[src/rtl/weight_fetch.sv]
// Streaming weight-memory read engine: issues a burst of sequential reads and
// presents the returned words downstream on a valid/ready stream with a last marker.
module weight_fetch #(
    parameter int DATA_WIDTH = 32,
    parameter int ADDR_WIDTH = 10,
    parameter int FIFO_DEPTH = 4
) (
    input  logic                  i_clk,
    input  logic                  i_rst_n,
    input  logic                  i_start,
    input  logic [ADDR_WIDTH-1:0] i_base_addr,
    input  logic [ADDR_WIDTH:0]   i_len,
    output logic                  o_busy,
    output logic                  o_done,
    output logic                  o_mem_en,
    output logic                  o_mem_we,
    output logic [ADDR_WIDTH-1:0] o_mem_addr,
    input  logic [DATA_WIDTH-1:0] i_mem_rdata,
    output logic                  o_w_valid,
    input  logic                  i_w_ready,
    output logic [DATA_WIDTH-1:0] o_w_data,
    output logic                  o_w_last
);

    localparam int PTR_W = $clog2(FIFO_DEPTH);
    localparam int CNT_W = PTR_W + 1;
    localparam int OCC_W = CNT_W + 1;

    typedef enum logic [1:0] {
        S_IDLE,
        S_FETCH,
        S_DRAIN
    } state_t;

    state_t                  r_state;
    state_t                  w_state_nxt;
    logic                    r_done;
    logic                    w_done_nxt;

    logic [ADDR_WIDTH-1:0]   r_base;
    logic [ADDR_WIDTH:0]     r_len;
    logic [ADDR_WIDTH:0]     r_issued;
    logic [ADDR_WIDTH:0]     r_popped;
    logic                    r_inflight;

    logic [DATA_WIDTH-1:0]   r_fifo [FIFO_DEPTH];
    logic [PTR_W-1:0]        r_wr_ptr;
    logic [PTR_W-1:0]        r_rd_ptr;
    logic [CNT_W-1:0]        r_count;

    logic                    w_accept;
    logic                    w_issue;
    logic                    w_last_issue;
    logic                    w_push;
    logic                    w_pop;
    logic                    w_last_pop;
    logic [OCC_W-1:0]        w_occupancy;

    assign w_accept     = (r_state == S_IDLE) && i_start;
    // Words buffered plus the read still in flight must fit, so a push can never overflow.
    assign w_occupancy  = OCC_W'(r_count) + OCC_W'(r_inflight);
    assign w_issue      = (r_state == S_FETCH) && (r_issued < r_len) &&
                          (w_occupancy < OCC_W'(FIFO_DEPTH));
    assign w_last_issue = w_issue && ((r_issued + (ADDR_WIDTH+1)'(1)) == r_len);
    assign w_push       = r_inflight;
    assign w_pop        = o_w_valid && i_w_ready;
    assign w_last_pop   = w_pop && o_w_last;

    assign o_busy     = (r_state != S_IDLE);
    assign o_done     = r_done;
    assign o_mem_en   = w_issue;
    assign o_mem_we   = 1'b0;
    assign o_mem_addr = r_base + r_issued[ADDR_WIDTH-1:0];
    assign o_w_valid  = (r_count != '0);
    assign o_w_data   = o_w_valid ? r_fifo[r_rd_ptr] : '0;
    assign o_w_last   = o_w_valid && (r_popped == (r_len - (ADDR_WIDTH+1)'(1)));

    always_comb begin
        w_state_nxt = r_state;
        w_done_nxt  = 1'b0;
        case (r_state)
            S_IDLE: begin
                if (i_start) begin
                    if (i_len == '0) begin
                        w_done_nxt = 1'b1;
                    end else begin
                        w_state_nxt = S_FETCH;
                    end
                end
            end
            S_FETCH: begin
                if (w_last_issue) begin
                    w_state_nxt = S_DRAIN;
                end
            end
            S_DRAIN: begin
                if (w_last_pop) begin
                    w_state_nxt = S_IDLE;
                    w_done_nxt  = 1'b1;
                end
            end
            default: begin
                w_state_nxt = S_IDLE;
            end
        endcase
    end

    always_ff @(posedge i_clk or negedge i_rst_n) begin
        if (!i_rst_n) begin
            r_state <= S_IDLE;
            r_done  <= 1'b0;
        end else begin
            r_state <= w_state_nxt;
            r_done  <= w_done_nxt;
        end
    end

    // Command registers only change on an accepted nonzero start, so starts while busy are ignored.
    always_ff @(posedge i_clk or negedge i_rst_n) begin
        if (!i_rst_n) begin
            r_base   <= '0;
            r_len    <= '0;
            r_issued <= '0;
            r_popped <= '0;
        end else if (w_accept && (i_len != '0)) begin
            r_base   <= i_base_addr;
            r_len    <= i_len;
            r_issued <= '0;
            r_popped <= '0;
        end else begin
            if (w_issue) begin
                r_issued <= r_issued + (ADDR_WIDTH+1)'(1);
            end
            if (w_pop) begin
                r_popped <= r_popped + (ADDR_WIDTH+1)'(1);
            end
        end
    end

    always_ff @(posedge i_clk or negedge i_rst_n) begin
        if (!i_rst_n) begin
            r_inflight <= 1'b0;
        end else begin
            r_inflight <= w_issue;
        end
    end

    always_ff @(posedge i_clk or negedge i_rst_n) begin
        if (!i_rst_n) begin
            r_wr_ptr <= '0;
            r_rd_ptr <= '0;
            r_count  <= '0;
        end else begin
            if (w_push) begin
                r_wr_ptr <= r_wr_ptr + PTR_W'(1);
            end
            if (w_pop) begin
                r_rd_ptr <= r_rd_ptr + PTR_W'(1);
            end
            case ({w_push, w_pop})
                2'b10:   r_count <= r_count + CNT_W'(1);
                2'b01:   r_count <= r_count - CNT_W'(1);
                default: r_count <= r_count;
            endcase
        end
    end

    // Storage needs no reset: the output mux zeroes w_data while the FIFO is empty.
    always_ff @(posedge i_clk) begin
        if (w_push) begin
            r_fifo[r_wr_ptr] <= i_mem_rdata;
        end
    end

endmodule

[config.mk]
export PLATFORM = asap7
export DESIGN_NAME = weight_fetch
export DESIGN_NICKNAME = d
export VERILOG_FILES = /design/src/rtl/weight_fetch.sv
export SDC_FILE = /design/constraint.sdc
export NUM_CORES = 1
export LEC_CHECK = 0
export ABC_AREA = 0
export CAP_MARGIN = 20
export CORE_ASPECT_RATIO = 0.8
export CORE_MARGIN = 1.2
export CORE_UTILIZATION = 50
export CORNER = TC
export CTS_CLUSTER_SIZE = 10
export DETAILED_ROUTE_END_ITERATION = 8
export DONT_BUFFER_PORTS = 1
export PLACE_DENSITY = 0.68
export SETUP_SLACK_MARGIN = 20.0
export SLEW_MARGIN = 20
export SYNTH_ARGS = -nofsm -noshare
export SYNTH_HDL_FRONTEND = slang
export SYNTH_SLANG_ARGS = --single-unit
[constraint.sdc]
# times in ps, capacitances in fF
create_clock -name i_clk -period 1000 [get_ports i_clk]
set_input_delay 50 -clock i_clk [delete_from_list [all_inputs] [get_ports i_clk]]
set_output_delay 50 -clock i_clk [all_outputs]
set_load 2 [all_outputs]
[asap7_excerpts/config.mk]
# From asap7/config.mk (excerpt)
# A value set with ?= is a default, which the design's own settings replace.
export DONT_USE_CELLS          = *x1p*_ASAP7* *xp*_ASAP7*
export DONT_USE_CELLS          += SDF* ICG*
export IO_PLACER_H             ?= M4
export IO_PLACER_V             ?= M5
export PLACE_DENSITY ?= 0.60
export MIN_ROUTING_LAYER       ?= M2
export MIN_CLK_ROUTING_LAYER   ?= M4
export MAX_ROUTING_LAYER       ?= M7
[asap7_excerpts/tech.lef]
# From asap7/lef/asap7_tech_1x_201209.lef (excerpt)
LAYER M1
  TYPE ROUTING ;
  DIRECTION VERTICAL ;
  PITCH 0.036 ;
  WIDTH 0.018 ;
END M1
LAYER M2
  TYPE ROUTING ;
  DIRECTION HORIZONTAL ;
  WIDTH 0.018 ;
  PITCH 0.045 0.036 ;
END M2
LAYER M3
  TYPE ROUTING ;
  DIRECTION VERTICAL ;
  PITCH 0.036 ;
  WIDTH 0.018 ;
END M3
LAYER M4
  TYPE ROUTING ;
  DIRECTION HORIZONTAL ;
  PITCH 0.048 ;
  WIDTH 0.024 ;
END M4
LAYER M5
  TYPE ROUTING ;
  DIRECTION VERTICAL ;
  PITCH 0.048 ;
  WIDTH 0.024 ;
END M5
LAYER M6
  TYPE ROUTING ;
  DIRECTION HORIZONTAL ;
  PITCH 0.064 ;
  WIDTH 0.032 ;
END M6
LAYER M7
  TYPE ROUTING ;
  DIRECTION VERTICAL ;
  PITCH 0.064 ;
  WIDTH 0.032 ;
  TYPE ROUTING ;
  DIRECTION VERTICAL ;
END M7
# From asap7/lef/asap7sc7p5t_28_R_1x_220121a.lef (excerpt)
SITE asap7sc7p5t
  CLASS CORE ;
  SIZE 0.054 BY 0.270 ;
END asap7sc7p5t
[asap7_excerpts/setRC.tcl]
# From asap7/setRC.tcl (excerpt)
# Resistance in kohm and capacitance in fF, per um of wire. Final timing uses extracted values instead.
set_layer_rc -layer M2 -resistance 4.62311E-02 -capacitance 1.84542E-01
set_layer_rc -layer M3 -resistance 3.63251E-02 -capacitance 1.53955E-01
set_layer_rc -layer M4 -resistance 2.03083E-02 -capacitance 1.89434E-01
set_layer_rc -layer M5 -resistance 1.93005E-02 -capacitance 1.71593E-01
set_layer_rc -layer M6 -resistance 1.18619E-02 -capacitance 1.76146E-01
set_layer_rc -layer M7 -resistance 1.25311E-02 -capacitance 1.47030E-01
set_wire_rc -signal -resistance 3.23151E-02 -capacitance 1.73323E-01
set_wire_rc -clock -resistance 5.13971E-02 -capacitance 1.44549E-01
[asap7_excerpts/cells.lib]
/* Excerpt of the cell library that the flow read, with its values unchanged. Cells: for some kinds
   of gate, the type with the most instances after synthesis of run 1. It also covers part of the
   worst setup path after layout of run 1. Delay tables are given for some arcs of that path, cut to
   the rows and columns near its slews and loads. Of an arc's conditions, only those that set its
   delay on the path are kept. The other tables are samples, cut to their first index points. All
   files have the units and conditions of the first. Other cells, attributes and tables are omitted.
   */
/* asap7/lib/NLDM/asap7sc7p5t_AO_RVT_TT_nldm_211120.lib.gz */
library (asap7sc7p5t_AO_RVT_TT_nldm_211120) {
  delay_model : table_lookup;
  capacitive_load_unit (1,ff);
  leakage_power_unit : "1pW";
  time_unit : "1ps";
  voltage_unit : "1V";
  nom_temperature : 25;
  nom_voltage : 0.7;
  operating_conditions (PVT_0P7V_25C) {
    process : 1;
    temperature : 25;
    voltage : 0.7;
  }
  power_lut_template (power_template_7x7_x1) {
    variable_1 : input_transition_time;
    variable_2 : total_output_net_capacitance;
  }
  cell (AO21x1_ASAP7_75t_R) {
    area : 0.08748;
    leakage_power () {
      value : 121.333;
    }
    pin (Y) {
      direction : output;
      function : "(A1 * A2) + (B)";
      max_capacitance : 46.08;
      internal_power () {
        related_pin : "B";
        when : "(!A1 * !A2)";
        rise_power (power_template_7x7_x1) {
          index_1 ("5, 10");
          index_2 ("0.72, 1.44");
          values ( \
            "0.101072, 0.105126", \
            "0.096912, 0.100737" \
          );
        }
      }
    }
    pin (A1) {
      direction : input;
      capacitance : 0.556025;
      rise_capacitance : 0.556025;
      fall_capacitance : 0.547479;
    }
    pin (A2) {
      direction : input;
      capacitance : 0.57002;
      rise_capacitance : 0.57002;
      fall_capacitance : 0.56961;
    }
    pin (B) {
      direction : input;
      capacitance : 0.570737;
      rise_capacitance : 0.56451;
      fall_capacitance : 0.570737;
    }
  }
}
/* asap7/lib/NLDM/asap7sc7p5t_INVBUF_RVT_TT_nldm_220122.lib.gz */
library (asap7sc7p5t_INVBUF_RVT_TT_nldm_211120) {
  lu_table_template (delay_template_7x7_x1) {
    variable_1 : input_net_transition;
    variable_2 : total_output_net_capacitance;
  }
  cell (INVx1_ASAP7_75t_R) {
    area : 0.04374;
    leakage_power () {
      value : 51.1588;
    }
    pin (Y) {
      direction : output;
      function : "!A";
      max_capacitance : 46.08;
      timing () {
        related_pin : "A";
        timing_sense : negative_unate;
        timing_type : combinational;
        cell_fall (delay_template_7x7_x1) {
          index_1 ("10, 20, 40, 80, 160");
          index_2 ("1.44, 2.88");
          values ( \
            "10.1596, 14.8368", \
            "13.3743, 18.4017", \
            "17.8226, 24.5832", \
            "23.7179, 33.1966", \
            "31.2389, 44.3655" \
          );
        }
      }
    }
    pin (A) {
      direction : input;
      capacitance : 0.619928;
      rise_capacitance : 0.619928;
      fall_capacitance : 0.619647;
    }
  }
}
/* asap7/lib/NLDM/asap7sc7p5t_SEQ_RVT_TT_nldm_220123.lib */
library (asap7sc7p5t_SEQ_RVT_TT_nldm_220123) {
  lu_table_template (delay_template_7x7) {
    variable_1 : input_net_transition;
    variable_2 : total_output_net_capacitance;
  }
  power_lut_template (passive_power_template_7x1) {
    variable_1 : input_transition_time;
  }
  cell (DFFASRHQNx1_ASAP7_75t_R) {
    area : 0.37908;
    pin (QN) {
      direction : output;
      function : "IQN";
      max_capacitance : 46.08;
      timing () {
        related_pin : "CLK";
        timing_sense : non_unate;
        timing_type : rising_edge;
        cell_rise (delay_template_7x7) {
          index_1 ("10, 20, 40");
          index_2 ("2.88, 5.76, 11.52");
          values ( \
            "66.7304, 80.8384, 105.117", \
            "70.0939, 84.197, 108.496", \
            "75.668, 89.7751, 114.05" \
          );
        }
      }
    }
    pin (CLK) {
      direction : input;
      capacitance : 0.462899;
      rise_capacitance : 0.462899;
      fall_capacitance : 0.461096;
    }
    pin (D) {
      direction : input;
      capacitance : 0.561679;
      rise_capacitance : 0.561679;
      fall_capacitance : 0.558755;
    }
    pin (RESETN) {
      direction : input;
      capacitance : 0.73979;
      rise_capacitance : 0.73979;
      fall_capacitance : 0.737324;
    }
    pin (SETN) {
      direction : input;
      capacitance : 1.07945;
      rise_capacitance : 1.07724;
      fall_capacitance : 1.07945;
    }
    ff (IQN,IQNN) {
      clear : "!SETN";
      clocked_on : "CLK";
      next_state : "!D";
      preset : "!RESETN";
    }
  }
  cell (DFFHQNx1_ASAP7_75t_R) {
    area : 0.2916;
    leakage_power () {
      value : 229.737;
    }
    pin (QN) {
      direction : output;
      function : "IQN";
      max_capacitance : 46.08;
    }
    pin (CLK) {
      direction : input;
      capacitance : 0.474736;
      rise_capacitance : 0.474467;
      fall_capacitance : 0.474736;
      internal_power () {
        when : "(!D * !QN)";
        fall_power (passive_power_template_7x1) {
          index_1 ("5, 10, 20");
          values ( \
            "0.573837, 0.570405, 0.564506" \
          );
        }
      }
    }
    pin (D) {
      direction : input;
      capacitance : 0.558822;
      rise_capacitance : 0.558822;
      fall_capacitance : 0.555706;
    }
    ff (IQN,IQNN) {
      clocked_on : "CLK";
      next_state : "!D";
    }
  }
}
/* asap7/lib/NLDM/asap7sc7p5t_SIMPLE_RVT_TT_nldm_211120.lib.gz */
library (asap7sc7p5t_SIMPLE_RVT_TT_nldm_211120) {
  lu_table_template (delay_template_7x7_x1) {
    variable_1 : input_net_transition;
    variable_2 : total_output_net_capacitance;
  }
  cell (MAJx2_ASAP7_75t_R) {
    area : 0.13122;
    pin (Y) {
      direction : output;
      function : "(A * B) + (A * C) + (B * C)";
      max_capacitance : 92.16;
      timing () {
        related_pin : "C";
        timing_sense : positive_unate;
        timing_type : combinational;
        when : "(A * !B)";
        cell_rise (delay_template_7x7_x1) {
          index_1 ("5, 10, 20, 40, 80");
          index_2 ("1.44, 2.88, 5.76");
          values ( \
            "22.9437, 26.6765, 33.106", \
            "24.3646, 28.1007, 34.5283", \
            "26.8897, 30.6036, 37.0249", \
            "31.1481, 34.9184, 41.3826", \
            "37.4861, 41.3613, 47.9161" \
          );
        }
      }
    }
    pin (A) {
      direction : input;
      capacitance : 0.597618;
      rise_capacitance : 0.597254;
      fall_capacitance : 0.597618;
    }
    pin (B) {
      direction : input;
      capacitance : 1.12771;
      rise_capacitance : 1.11877;
      fall_capacitance : 1.12771;
    }
    pin (C) {
      direction : input;
      capacitance : 0.95901;
      rise_capacitance : 0.95901;
      fall_capacitance : 0.958178;
    }
  }
  cell (NAND2x1_ASAP7_75t_R) {
    area : 0.08748;
    leakage_power () {
      value : 91.2355;
    }
    pin (Y) {
      direction : output;
      function : "(!A) + (!B)";
      max_capacitance : 46.08;
    }
    pin (A) {
      direction : input;
      capacitance : 0.990183;
      rise_capacitance : 0.990183;
      fall_capacitance : 0.953971;
    }
    pin (B) {
      direction : input;
      capacitance : 0.990331;
      rise_capacitance : 0.988843;
      fall_capacitance : 0.990331;
    }
  }
  cell (NOR2x1_ASAP7_75t_R) {
    area : 0.08748;
    leakage_power () {
      value : 82.0628;
    }
    pin (Y) {
      direction : output;
      function : "(!A * !B)";
      max_capacitance : 46.08;
      timing () {
        related_pin : "B";
        timing_sense : negative_unate;
        timing_type : combinational;
        cell_fall (delay_template_7x7_x1) {
          index_1 ("80, 160, 320");
          index_2 ("1.44, 2.88, 5.76");
          values ( \
            "25.9605, 35.1044, 48.7026", \
            "34.8514, 47.2917, 66.0905", \
            "47.0843, 63.6853, 89.4632" \
          );
        }
      }
    }
    pin (A) {
      direction : input;
      capacitance : 1.00136;
      rise_capacitance : 0.963743;
      fall_capacitance : 1.00136;
    }
    pin (B) {
      direction : input;
      capacitance : 1.01718;
      rise_capacitance : 1.01718;
      fall_capacitance : 1.01471;
    }
  }
  cell (XNOR2x2_ASAP7_75t_R) {
    area : 0.16038;
    pin (Y) {
      direction : output;
      function : "(A * B) + (!A * !B)";
      max_capacitance : 92.16;
      timing () {
        related_pin : "B";
        timing_sense : negative_unate;
        timing_type : combinational;
        when : "!A";
        cell_fall (delay_template_7x7_x1) {
          index_1 ("10, 20");
          index_2 ("1.44, 2.88, 5.76");
          values ( \
            "35.6131, 39.2336, 45.1802", \
            "38.2382, 41.883, 47.8217" \
          );
        }
      }
    }
    pin (A) {
      direction : input;
      capacitance : 0.972655;
      rise_capacitance : 0.968393;
      fall_capacitance : 0.972655;
    }
    pin (B) {
      direction : input;
      capacitance : 0.940348;
      rise_capacitance : 0.940348;
      fall_capacitance : 0.83577;
    }
  }
}
### Use of the excerpt's cells after synthesis of run 1

Instances and area:

| library cell | count | area (um^2) |
|---|---|---|
| AO21x1 | 154 | 13.472 |
| NOR2x1 | 142 | 12.422 |
| DFFHQNx1 | 128 | 37.325 |
| INVx1 | 110 | 4.811 |
| NAND2x1 | 81 | 7.086 |
| DFFASRHQNx1 | 54 | 20.470 |
| XNOR2x2 | 31 | 4.972 |
| MAJx2 | 8 | 1.050 |
| other types (32) | 349 | 36.814 |
| all cells | 1057 | 138.423 |

### Slew, load and delay along the final worst setup path of run 1

With extracted wires. A load is pins plus wire; the timer also models wire resistance, so a delay can differ from the table's value at that load.

| start of the path | value |
|---|---|
| kind | register to output |
| launch clock arrival | 86.2 ps |

Arc by arc:

| library cell | timing arc | edges | wire delay to the input (ps) | input slew (ps) | fanout | output load (fF) | cell delay (ps) | output arrival (ps) |
|---|---|---|---|---|---|---|---|---|
| DFFASRHQNx1 | CLK to QN | rise to rise | 0.0 | 18.4 | 11 | 9.09 | 97.0 | 183.2 |
| NOR2x1 | B to Y | rise to fall | 1.2 | 95.2 | 1 | 1.55 | 28.3 | 212.8 |
| FAx1 | CI to CON | fall to rise | 0.1 | 30.8 | 2 | 2.61 | 41.8 | 254.7 |
| MAJx2 | C to Y | rise to rise | 0.1 | 65.2 | 1 | 1.01 | 34.0 | 288.8 |
| MAJx2 | C to Y | rise to rise | 0.0 | 12.5 | 1 | 0.66 | 23.0 | 311.8 |
| INVx1 | A to Y | rise to fall | 0.0 | 11.1 | 1 | 1.82 | 11.6 | 323.5 |
| FAx1 | CI to CON | fall to rise | 0.2 | 15.3 | 2 | 2.64 | 36.9 | 360.6 |
| INVx1 | A to Y | rise to fall | 0.4 | 66.2 | 1 | 1.64 | 22.8 | 383.7 |
| FAx1 | CI to CON | fall to rise | 0.2 | 26.2 | 2 | 2.29 | 37.6 | 421.5 |
| MAJx2 | C to Y | rise to rise | 0.3 | 59.8 | 1 | 1.10 | 33.4 | 455.2 |
| MAJx2 | C to Y | rise to rise | 0.1 | 12.8 | 1 | 1.01 | 23.9 | 479.2 |
| XNOR2x2 | B to Y | rise to fall | 0.1 | 12.1 | 1 | 2.12 | 37.8 | 517.1 |

| end of the path | value |
|---|---|
| data arrival time | 517.2 ps |
| data required time | 950.0 ps |
| path slack | 432.8 ps |

==> summary.txt, run 1 <==
Status
  • Outcome: finished clean

Worst hold path
  • Worst hold start: i_mem_rdata[7]
  • HP Class: input pin to register

Power and ir drop
  • Cell leakage power: 125 nW
  • Power density over the cells: 8100 nW/um^2
  • VDD IR max: 2.18 mV

Synthesis
  • Synthesized flop and latch total: 182
  • Area leader, netlist: DFFHQNx1
  • Share of the yosys chip area belonging to registers: around two fifths
  • Mapped Area: 138 sq um
  • Cell variety after synth: 40
  • Synth Instances: 1057
  • Post-synth ARST share: approximately 30%
  • Dominant synthesized flop cell: DFFHQNx1
  • Mapped Avg Cell Area: 0.131 sq um
  • Synth warn: 1
  • Area contributors post-synth: DFFHQNx1 (27%), DFFASRHQNx1 (15%), AO21x1 (9.7%)
  • Synth top area share: 27.0%

Die
  • FP Rows: 54
  • Die height: 17.3 um
  • Initial Utilization: 51.3%
  • Core Area: between 200 and 300 sq um
  • # IOs: around 110
  • DIE AREA: 363 sq um
  • Chip width: 21.0 um

Route
  • M4 routed WL: 255 um
  • Antenna Violating Nets Remaining: 0
  • Drt first pass iters: 3
  • M2 Routed Length: 1.15 mm
  • M3 wire length: roughly 1.2 mm
  • # DRC: 0
  • Wire per inst: between 1.5 and 2 um
  • Final WL: 2.67 mm
  • Via count: 9540
  • Via density per instance: roughly 7
  • DR iter-0 viols: roughly 220

Cells and area
  • Nets: 1282
  • Most common cell after layout, fill and taps aside: BUFx2
  • Area growth syn-to-layout: 13.9%
  • Ant. Diodes: 0
  • Layout cell share with drive strength beyond 1: 32.0%
  • Most frequent cells in the layout: BUFx2 (156), AO21x1 (154), NOR2x1 (142)

Global routing
  • Vias in the first global route: approximately 8500
  • GRT Overall Usage: under 10%
  • Gr ovfl total: 0
  • Largest net degree at the start of global routing: 85
  • First-pass GRT wire length: between 4 and 5 mm

Worst setup path
  • Critical path cell sequence: NOR2x1 -> FAx1 -> MAJx2 -> MAJx2 -> INVx1 -> FAx1 -> INVx1 -> FAx1 -> MAJx2 -> MAJx2 -> XNOR2x2
  • Worst-path fanout max: 11
  • Delay-heaviest family, CP: adder cells
  • Critical setup path kind: register to primary output
  • CP max stage delay: 97 ps
  • Crit end category: primary output
  • Critical Path Slowest Stage Cell: DFFASRHQNx1
  • WP data arrival: 517 ps
  • Worst Setup SP: r_issued[0]$_DFFE_PN0P_
  • Worst EP required: 950 ps
  • Worst r2r src: r_inflight$_DFF_PN0_
  • Worst path bufs/invs: 2
  • Most Frequent Cell on Critical Path: MAJx2
  • Critical path startpoint category: register

Timing
  • Worst hold slack: ~5.8 ps
  • Fmax: 1760 MHz
  • Max Slew Vio Count: 0
  • Tcrit/Tclk final: a little under three fifths
  • Endpoints failing setup: 0
  • Final TNS setup: 0 ps
  • Final clock skew: 6.14 ps
  • Worst Max-Slew Pin Slew: 237 ps
  • Final min period: about 570 ps
  • Max-slew headroom: 26.1%
  • Hold Vio Cnt, Final: 0
  • RSZ-0062 raised after global routing: no

Place
  • PortBufs: 0
  • GPL Wtd Cong: 0.551
  • Post-DP HPWL: 1.75 mm

CTS
  • Post_cts resized: 0
  • Clock buffer depth: 2
  • CTS Root Cell: BUFx4
  • CTS clk-pin slew, worst paths: 19 ps
  • CTS tree: built
  • Worst-Skew Late Latency: 87 ps
  • H-Tree Depth: 4
  • Num CTS Buffers: 17
  • Clock sinks: between 150 and 200

Job
  • Max Cap Violations: 0
[flip-flops by register name, indices dropped and copies added, names as in the netlist]
signal	count
o_done	1
r_count	3
r_popped	11
r_len	11
r_rd_ptr	2
r_fifo	128
r_state	2
r_base	10
r_inflight	1
r_issued	11
r_wr_ptr	2
[power breakdown]
group	switching, mW	internal (mW)	leakage [nW]
Sequential	0.0919	0.374	38.9
Combinational	0.286	0.321	76.4
Clock	0.0871	0.119	9.22
Total	0.465	0.813	125
[kinds of logic after synthesis]
| kind of cell | after synthesis | share of synthesized area (%) |
|---|---|---|
| fa+ha+maj | 12 | 1.35 |
| flops | 182 | 41.8 |
| buf+inv | 185 | 7.46 |
| compound gates | 291 | 21.6 |
| xor+xnor | 47 | 5.45 |
| other cells | 2 | 0.0632 |
| simple gates | 338 | 22.3 |
[path summary, 6_finish.rpt]
check                                           end  slack (ps)  depth (start not counted)
min                          r_fifo[0][7]$_DFFE_PP_           6                          3
min reg2reg                r_issued[10]$_DFFE_PN0P_          66                          1
min in group asynchronous     r_base[0]$_DFFE_PN0P_          13                          4
max reg2reg                  r_fifo[0][9]$_DFFE_PP_         562                          6
max                                   o_mem_addr[8]         433                         11
max in group asynchronous      r_len[4]$_DFFE_PN0P_         943                          4
[routing by layer]
layer / up-vias / share of wire [%] / GRT usage (%)
M1: 3779 / - / -
M2: 5160 / 43 / 22.7
M3: 513 / 44 / 15.7
M4: 88 / 9.6 / 2.70
M5: 0 / 3.1 / 2.43
M6: 0 / 0 / 0
M7: - / 0 / 0
[worst min-delay path, stage by stage]
cell and delay, ps:
BUFx2 15, BUFx2 21, AO21x1 21
[synthesized netlist by cell type (7+ instances only)]
library cell,count
OR4x1,13
DFFASRHQNx1,54
BUFx2,70
AND4x1,7
XOR2x2,16
MAJx2,8
OA211x2,70
AND3x1,34
NOR2x1,142
AND2x2,17
INVx1,110
DFFHQNx1,128
XNOR2x2,31
OAI21x1,8
OA21x2,40
OR3x1,20
AO21x1,154
NAND2x1,81
[layout make-up]
type / instances / area [sq um]
fillers: 1419 / 112
flip-flops and latches: 182 / 57.8
tie cells: 55 / 2.41
multi-input cells: 688 / 70.2
repair buffers: 166 / 12.7
clock inverters: 8 / 1.22
inverters: 111 / 4.87
clock buffers: 24 / 5.41
well taps: 108 / 3.15
[stage by stage]
step	utilization, %	instance area (sq um)	instances	power, mW	setup WS, ps
2_1_floorplan	-	141	1110	1.00	561
3_3_place_gp	51.5	139	1152	1.04	536
3_5_place_dp	51.5	139	1152	1.04	532
4_1_cts	58.1	157	1336	1.28	435
5_1_grt	58.4	158	1342	1.33	411
6_report	58.4	158	1342	1.28	433
[timing repair]
item	in CTS	in global routing
setup buffers	0	0
hold buffers	152	4
endpoints found under the hold margin	209	14
endpoints found under the setup margin	0	0
No activity file was read; power rests on OpenSTA's default activity.
==> run 2: changes to the inputs <==
--- a/config.mk
+++ b/config.mk
@@ -5,7 +5,7 @@
 export SDC_FILE = /design/constraint.sdc
 export NUM_CORES = 1
 export LEC_CHECK = 0
-export ABC_AREA = 0
+export ABC_AREA = 1
 export CAP_MARGIN = 20
 export CORE_ASPECT_RATIO = 0.8
 export CORE_MARGIN = 1.2
==> constraint.sdc (replaced) <==
# times in ps, capacitances in fF
create_clock -name i_clk -period 586 [get_ports i_clk]
set_input_delay 29.3 -clock i_clk [delete_from_list [all_inputs] [get_ports i_clk]]
set_output_delay 29.3 -clock i_clk [all_outputs]
set_load 2 [all_outputs]
==> run 2 against run 1 <==
  * Cell count rose by 7.0%
  * Combinational power up 110%
  * Wire length rose by 5.4%
  * Final area up 4.7%
  * Worst setup slack lost 360 ps
  * Sequential share of layout area is 1.6 points lower
  * Sequential power increased by 75%
  * Synthesized cell count decreased by 2.6%
  * Critical endpoint is now o_mem_addr[9]
==> summary.txt, run 2 <==
Status
  • Outcome: finished clean

Worst setup path
  • Critical path startpoint category: register
  • Critical setup path kind: register to primary output
  • R2r setup slk: 210 ps (-353 ps)
  • Worst EP required: 557 ps (-393 ps)
  • Worst r2r src: r_len[1]$_DFFE_PN0P_
  • Worst-path fanout max: 5 (-6)
  • Crit end category: primary output
  • Reg-to-reg endpoint: o_done$_DFF_PN0_
  • WP data arrival: 489 ps (-28 ps)
  • Reg2reg path depth: 12 (+6)

Cells and area
  • Final Instance Area: 165 sq um (+4.7%)
  • Ant. Diodes: 0 (unchanged)
  • Most frequent cells in the layout: BUFx2 (269), AO21x1 (256), NOR2x1 (159)
  • Area occupied by multi-input gates: 71.6 sq um (+2.0%)
  • Max reg flops: 128 (unchanged)
  • Nets: 1376 (+7.3%)
  • Filler Cells Inserted: 1414 (-0.35%)
  • Most common cell after layout, fill and taps aside: BUFx2
  • Fin util: 61.3% (+2.9 points)
  • Area growth syn-to-layout: 20.1%
  • Fin cells: 1436 (+7.0%)
  • Reg area: 57.8 sq um (unchanged)
  • Largest register by flop count: r_fifo
  • Layout cell share with drive strength beyond 1: 33.5% (+1.5 points)

CTS
  • Clock buffer depth: 2 (unchanged)
  • Clock sinks: 182 (unchanged)
  • Num CTS Buffers: 17 (unchanged)
  • CTS clk-pin slew, worst paths: 17 ps (-2 ps)
  • Setup bufs post-CTS: 0 (unchanged)
  • Worst-Skew Late Latency: 86 ps (about the same)
  • H-Tree Depth: 4 (unchanged)
  • CTS Root Cell: BUFx4
  • CTS tree: built

Timing
  • Hold Vio Cnt, Final: 0 (unchanged)
  • Final clock skew: 6.41 ps (+0.271 ps)
  • Max-slew headroom: 35.6% (+9.6 points)
  • Fmax: around 1900 MHz
  • Final min period: 518 ps
  • Endpoints failing setup: 0 (unchanged)
  • Final TNS setup: 0 ps (unchanged)
  • Tcrit/Tclk final: between 80% and 90%
  • Worst Max-Slew Pin Slew: 206 ps (-30.6 ps)
  • RSZ-0062 raised after global routing: no
  • Worst hold slack: 4.99 ps (-0.789 ps)
  • Max Slew Vio Count: 0 (unchanged)

Route
  • M4 routed WL: 277 um (+8.6%)
  • Via density per instance: 6.81 (-4.2%)
  • M2 Routed Length: 1.17 mm (+1.0%)
  • Wire per inst: 1.96 um (-1.5%)
  • # DRC: 0 (unchanged)
  • Drt first pass iters: 4 (+1)
  • Final WL: 2.81 mm (+5.4%)
  • Antenna Violating Nets Remaining: 0 (unchanged)
  • DR iter-0 viols: 181 (-18%)
  • Via count: 9784 (+2.6%)
  • M3 wire length: 1.30 mm (+11%)

Synthesis
  • Synth warn: 1 (unchanged)
  • Share of the yosys chip area belonging to registers: 42.0% (+0.28 points)
  • Most numerous cell in the Yosys netlist: AO21x1
  • Synthesized flop and latch total: 182 (unchanged)
  • Area contributors post-synth: DFFHQNx1 (27%), AO21x1 (16%), DFFASRHQNx1 (15%)
  • Synth top area share: 27.1% (+0.18 points)
  • Post-synth ARST share: 29.7% (unchanged)
  • Area leader, netlist: DFFHQNx1
  • Mapped Avg Cell Area: 0.133 sq um (+1.9%)
  • Mapped Area: 137 sq um (-0.67%)
  • Commonest cells in the netlist: AO21x1 (256), NOR2x1 (159), DFFHQNx1 (128), NAND2x1 (72), BUFx2 (64)
  • Dominant synthesized flop cell: DFFHQNx1
  • Cell variety after synth: 41 (+2.5%)
  • Synth Instances: 1030 (-2.6%)

Power and ir drop
  • Int Power: 1.48 mW (+82%)
  • Power density over the cells: 14600 nW/um^2 (+80%)
  • Cell leakage power: 127 nW (+2.1%)
  • Reg power frac: 33.8% (-2.6 points)
  • Switching Fraction: 38.3% (+1.9 points)
  • Logic pwr share: 52.7% (+5.2 points)
  • Switching power: 922 uW (+98%)
  • Clock network power share: 13.4% (-2.7 points)
  • VDD IR max: 4.27 mV (+96%)

Place
  • GPL Wtd Cong: 0.540 (-1.9%)
  • Dpl cells: 1133 (-1.6%)
  • Post-DP HPWL: 1.64 mm (-6.1%)
  • PortBufs: 0 (unchanged)
  • Placed cell areas: 139 sq um (-0.26%)

Global routing
  • First-pass GRT wire length: 4.40 mm (+4.9%)
  • Gr ovfl total: 0 (unchanged)
  • Largest net degree at the start of global routing: 66 (-22%)
  • Vias in the first global route: 8990 (+6.2%)
  • GRT Overall Usage: 9.36% (+0.54 points)

Die
  • # IOs: 105 (unchanged)
  • DIE AREA: 361 sq um (-0.59%)
  • FP Rows: 54 (unchanged)
  • Core Area: 269 sq um (-0.29%)
  • Initial Utilization: 51.1% (-0.20 points)
  • Die height: 17.2 um (-0.30%)
  • Chip width: 20.9 um (-0.30%)

Worst hold path
  • Worst hold start: i_mem_rdata[30]
  • Hold path depth: 4 (+1)
  • Worst Hold End: r_fifo[0][30]$_DFFE_PP_
  • HP Class: input pin to register

Job
  • Max Cap Violations: 0 (unchanged)
## run 2: cell count changes in the layout (fill, tap and decap cells not counted), moves of 20 or more
cell and change:
AO21x1 +102, AND3x1 -23, OA211x2 -69, XOR2x2 +22
BUFx2 +113, AOI21x1 +34, INVx1 -51, XNOR2x2 -20
## run 2: power by group through the flow
stage               combinational, mW  sequential, mW  clock, mW
floorplan                        1.09           0.791          0
global placement                 1.13           0.823          0
detailed placement               1.14           0.824          0
CTS                              1.25           0.813      0.325
global route                     1.34           0.825      0.335
finish                           1.27           0.814      0.323
## run 2: area by class of cell
| type | count | share of cell area (%) |
|---|---|---|
| Clock buffer | 25 | 3.01 |
| Timing Repair Buffer | 282 | 13.2 |
| Inverter | 62 | 1.68 |
| Tap cell | 108 | 1.91 |
| Clock inverter | 7 | 0.388 |
| Tie cell | 55 | 1.46 |
| Sequential cell | 182 | 35.0 |
| Multi-Input combinational cell | 715 | 43.4 |
## run 2: metrics by stage
| stage | setup slack, ps | power [mW] |
|---|---|---|
| 3_3_place_gp | 162 | 1.96 |
| 3_5_place_dp | 156 | 1.96 |
| 5_1_grt | 44.3 | 2.50 |
| 6_report | 67.9 | 2.40 |
| 2_1_floorplan | 179 | 1.88 |
| 4_1_cts | 60.9 | 2.39 |
## run 2: what timing repair did
item,in CTS,in global routing
hold buffers,235,32
resized for setup,0,0
hold endpoints to repair,208,61
endpoints found under the setup margin,0,0
## run 2: routing by layer
layer  part of all wire, %  GRT usage (%)  up-vias
M7                       0              0        -
M6                       0              0        0
M5                     2.4           2.21        2
M4                     9.9           3.36       76
M3                      46           17.7      501
M2                      41           22.7     5301
M1                       -              -     3904
## run 2: how the worst max path moves through the flow
| stage | start | endpoint | slack (ps) | depth (start not counted) |
|---|---|---|---|---|
| after floorplan | r_issued[1]$_DFFE_PN0P_ | o_mem_addr[9] | 179 | 11 |
| final | r_issued[1]$_DFFE_PN0P_ | o_mem_addr[9] | 68 | 11 |
| after global placement | r_issued[1]$_DFFE_PN0P_ | o_mem_addr[9] | 162 | 11 |
| after detailed placement | r_issued[1]$_DFFE_PN0P_ | o_mem_addr[9] | 156 | 11 |
| after global routing | r_issued[1]$_DFFE_PN0P_ | o_mem_addr[9] | 44 | 11 |
| after CTS | r_issued[1]$_DFFE_PN0P_ | o_mem_addr[9] | 61 | 11 |
## run 2: cells by family after synthesis
family	count (synthesis)	synth area share, %
compound gates	368	25.7
simple gates	290	19.7
flops	182	42.0
buf+inv	131	5.80
xor+xnor	49	5.72
fa+ha+maj	8	0.976
other cells	2	0.0636
## run 2: critical path, cell delays in order (launching register included)
cell,delay (ps)
DFFASRHQNx1,85
INVx1,33
FAx1,51
OA22x2,38
AOI22x1,12
FAx1,25
INVx1,25
OA21x2,29
OA21x2,26
AOI221x1,15
AO21x1,21
XNOR2x2,40
==> run 3: changes to the inputs <==
--- a/config.mk
+++ b/config.mk
@@ -7,8 +7,6 @@
 export LEC_CHECK = 0
 export ABC_AREA = 1
 export CAP_MARGIN = 20
-export CORE_ASPECT_RATIO = 0.8
-export CORE_MARGIN = 1.2
 export CORE_UTILIZATION = 50
 export CORNER = TC
 export CTS_CLUSTER_SIZE = 10
==> run 3 against run 2 <==
  * Critical endpoint unchanged
  * Non-clock buffer count fell by 3
  * Sequential share of layout area fell by 0.20 points
  * Sequential cell count did not move
  * Clock power is 2% lower
  * First-iteration DRC count shrank 21%
  * Clock skew increased by 3.5 ps
  * Combinational power about the same
  * Wire length fell by 1.4%
==> summary.txt, run 3 (synthesis results as in run 2) <==
Worst setup path
  • Critical Path Slowest Stage Cell: DFFASRHQNx1
  • Critical path cell sequence: INVx1 -> FAx1 -> OA22x2 -> AOI22x1 -> FAx1 -> INVx1 -> OA21x2 -> OA21x2 -> AOI221x1 -> AO21x1 -> XNOR2x2
  • Crit end category: primary output
  • WP data arrival: 490 ps (about the same)
  • Critical path startpoint category: register
  • CP max stage delay: 86 ps (about the same)
  • Worst-path fanout max: 5 (unchanged)
  • Worst EP required: 557 ps (about the same)
  • Critical setup path kind: register to primary output

Cells and area
  • Filler Cells Inserted: 1365 (-3.5%)
  • Max reg flops: 128 (unchanged)
  • Largest register by flop count: r_fifo
  • Final Instance Area: 166 sq um (+0.58%)
  • Nets: 1373 (-0.22%)
  • Most common cell after layout, fill and taps aside: BUFx2
  • Layout cell share with drive strength beyond 1: 33.4% (-0.15 points)
  • Fin util: 61.0% (-0.30 points)
  • Area growth syn-to-layout: 20.8%
  • Most frequent cells in the layout: BUFx2 (264), AO21x1 (256), NOR2x1 (159)
  • Fin cells: 1447 (+0.77%)
  • Ant. Diodes: 0 (unchanged)

Route
  • Via density per instance: 6.71 (-1.5%)
  • Drt first pass iters: 4 (unchanged)
  • DR iter-0 viols: 143 (-21%)
  • Final WL: 2.77 mm (-1.4%)
  • Wire per inst: 1.92 um (-2.1%)
  • # DRC: 0 (unchanged)
  • Antenna Violating Nets Remaining: 0 (unchanged)
  • Via count: 9711 (-0.75%)

Timing
  • RSZ-0062 raised after global routing: no
  • Hold Vio Cnt, Final: 0 (unchanged)
  • Max Slew Vio Count: 0 (unchanged)
  • Tcrit/Tclk final: 88.6% (+0.16 points)
  • Fmax: 1930 MHz (-0.19%)
  • Final min period: 519 ps (+0.965 ps)
  • Final TNS setup: 0 ps (unchanged)
  • Max-slew headroom: 32.9% (-2.7 points)
  • Endpoints failing setup: 0 (unchanged)
  • Worst Max-Slew Pin Slew: 215 ps (+8.63 ps)
  • Final clock skew: 9.92 ps (+3.51 ps)

Die
  • Core Area: 272 sq um (+1.1%)
  • DIE AREA: 345 sq um (-4.3%)
  • Chip width: 18.6 um (-11%)
  • # IOs: 105 (unchanged)
  • FP Rows: 61 (+13%)
  • Initial Utilization: 50.5% (-0.54 points)
  • Die height: 18.6 um (+7.8%)

Global routing
  • First-pass GRT wire length: 4.40 mm (about the same)
  • Gr ovfl total: 0 (unchanged)
  • Largest net degree at the start of global routing: 66 (unchanged)
  • Vias in the first global route: 9114 (+1.4%)
  • GRT Overall Usage: 9.79% (+0.43 points)

Status
  • Outcome: finished clean

Place
  • Post-DP HPWL: 1.60 mm (-2.2%)
  • PortBufs: 0 (unchanged)
  • Dpl cells: 1147 (+1.2%)
  • GPL Wtd Cong: 0.533 (-1.2%)
  • Placed cell areas: 139 sq um (+0.21%)

Power and ir drop
  • Power consumption: 2.39 mW (-0.69%)
  • VDD IR max: 6.88 mV (+61%)
  • Power density over the cells: 14400 nW/um^2 (-1.3%)
  • Cell leakage power: 126 nW (-0.77%)

CTS
  • Setup bufs post-CTS: 0 (unchanged)
  • Clock sinks: 182 (unchanged)
  • CTS tree: built
  • Num CTS Buffers: 17 (unchanged)
  • Clock buffer depth: 2 (unchanged)
  • H-Tree Depth: 4 (unchanged)
  • CTS clk-pin slew, worst paths: 19 ps (+2 ps)
  • CTS Root Cell: BUFx4
  • Worst-Skew Late Latency: 91 ps (+4 ps)

Job
  • Max Cap Violations: 0 (unchanged)

Worst hold path
  • HP Class: input pin to register
==> run 3: critical path: cells and delay by family (launching register included) <==
kind                       cells  cell delay (ps)
adders and majority gates      2               77
DFF                            1               86
xor gates and xnor gates       1               39
AOI/OAI and AO/OA              6              142
buffers and inverters          2               58
==> run 3: metal layers <==
metal,global-route usage (%),up-vias,routed length (um)
M6,0,0,0
M4,2.83,72,250
M3,20.8,465,1400
M1,-,3898,-
M2,22.1,5276,1070
M5,1.96,0,52
M7,0,-,0
==> run 3: layout make-up <==
class	instances	area (sq um)	area share (%)
clock inverter	12	2.61	1.57
tie	55	2.41	1.45
multi-input combinational	715	71.6	43.1
sequential	182	57.8	34.8
timing repair buffer	279	21.4	12.9
tap	122	3.56	2.14
inverter	62	2.77	1.67
clock buffer	20	3.89	2.34
==> run 3: path summary, 6_finish.rpt <==
kind / start / end / slack, ps / cells past startpoint
max in group asynchronous: i_rst_n / r_len[6]$_DFFE_PN0P_ / 531 / 6
min reg2reg: r_fifo[3][15]$_DFFE_PP_ / r_fifo[3][15]$_DFFE_PP_ / 65 / 2
max: r_issued[1]$_DFFE_PN0P_ / o_mem_addr[9] / 67 / 11
min: i_w_ready / r_popped[1]$_DFFE_PN0P_ / 7 / 5
max reg2reg: r_state[0]$_DFFE_PN0P_ / r_issued[2]$_DFFE_PN0P_ / 213 / 6
min in group asynchronous: i_rst_n / r_popped[8]$_DFFE_PN0P_ / 17 / 6
==> run 3: timing repair <==
action	CTS	global route
hold endpoints to repair	208	89
hold buffers	238	26
setup endpoints to repair	0	0
resized for setup	0	0
==> run 3: per-stage QoR <==
stage	hold slack (ps)	setup WS (ps)
after floorplan	8.14	179
after global placement	9.79	166
after detailed placement	9.58	161
after CTS	-21.5	65.9
after global routing	6.19	44.4
final	6.59	66.9
==> run 3: power breakdown <==
part	leakage, nW	internal, mW	total, mW	switching [mW]
logic	80.1	0.637	1.26	0.620
registers	38.2	0.657	0.813	0.157
clock network	7.80	0.153	0.317	0.163
total	126	1.45	2.39	0.940
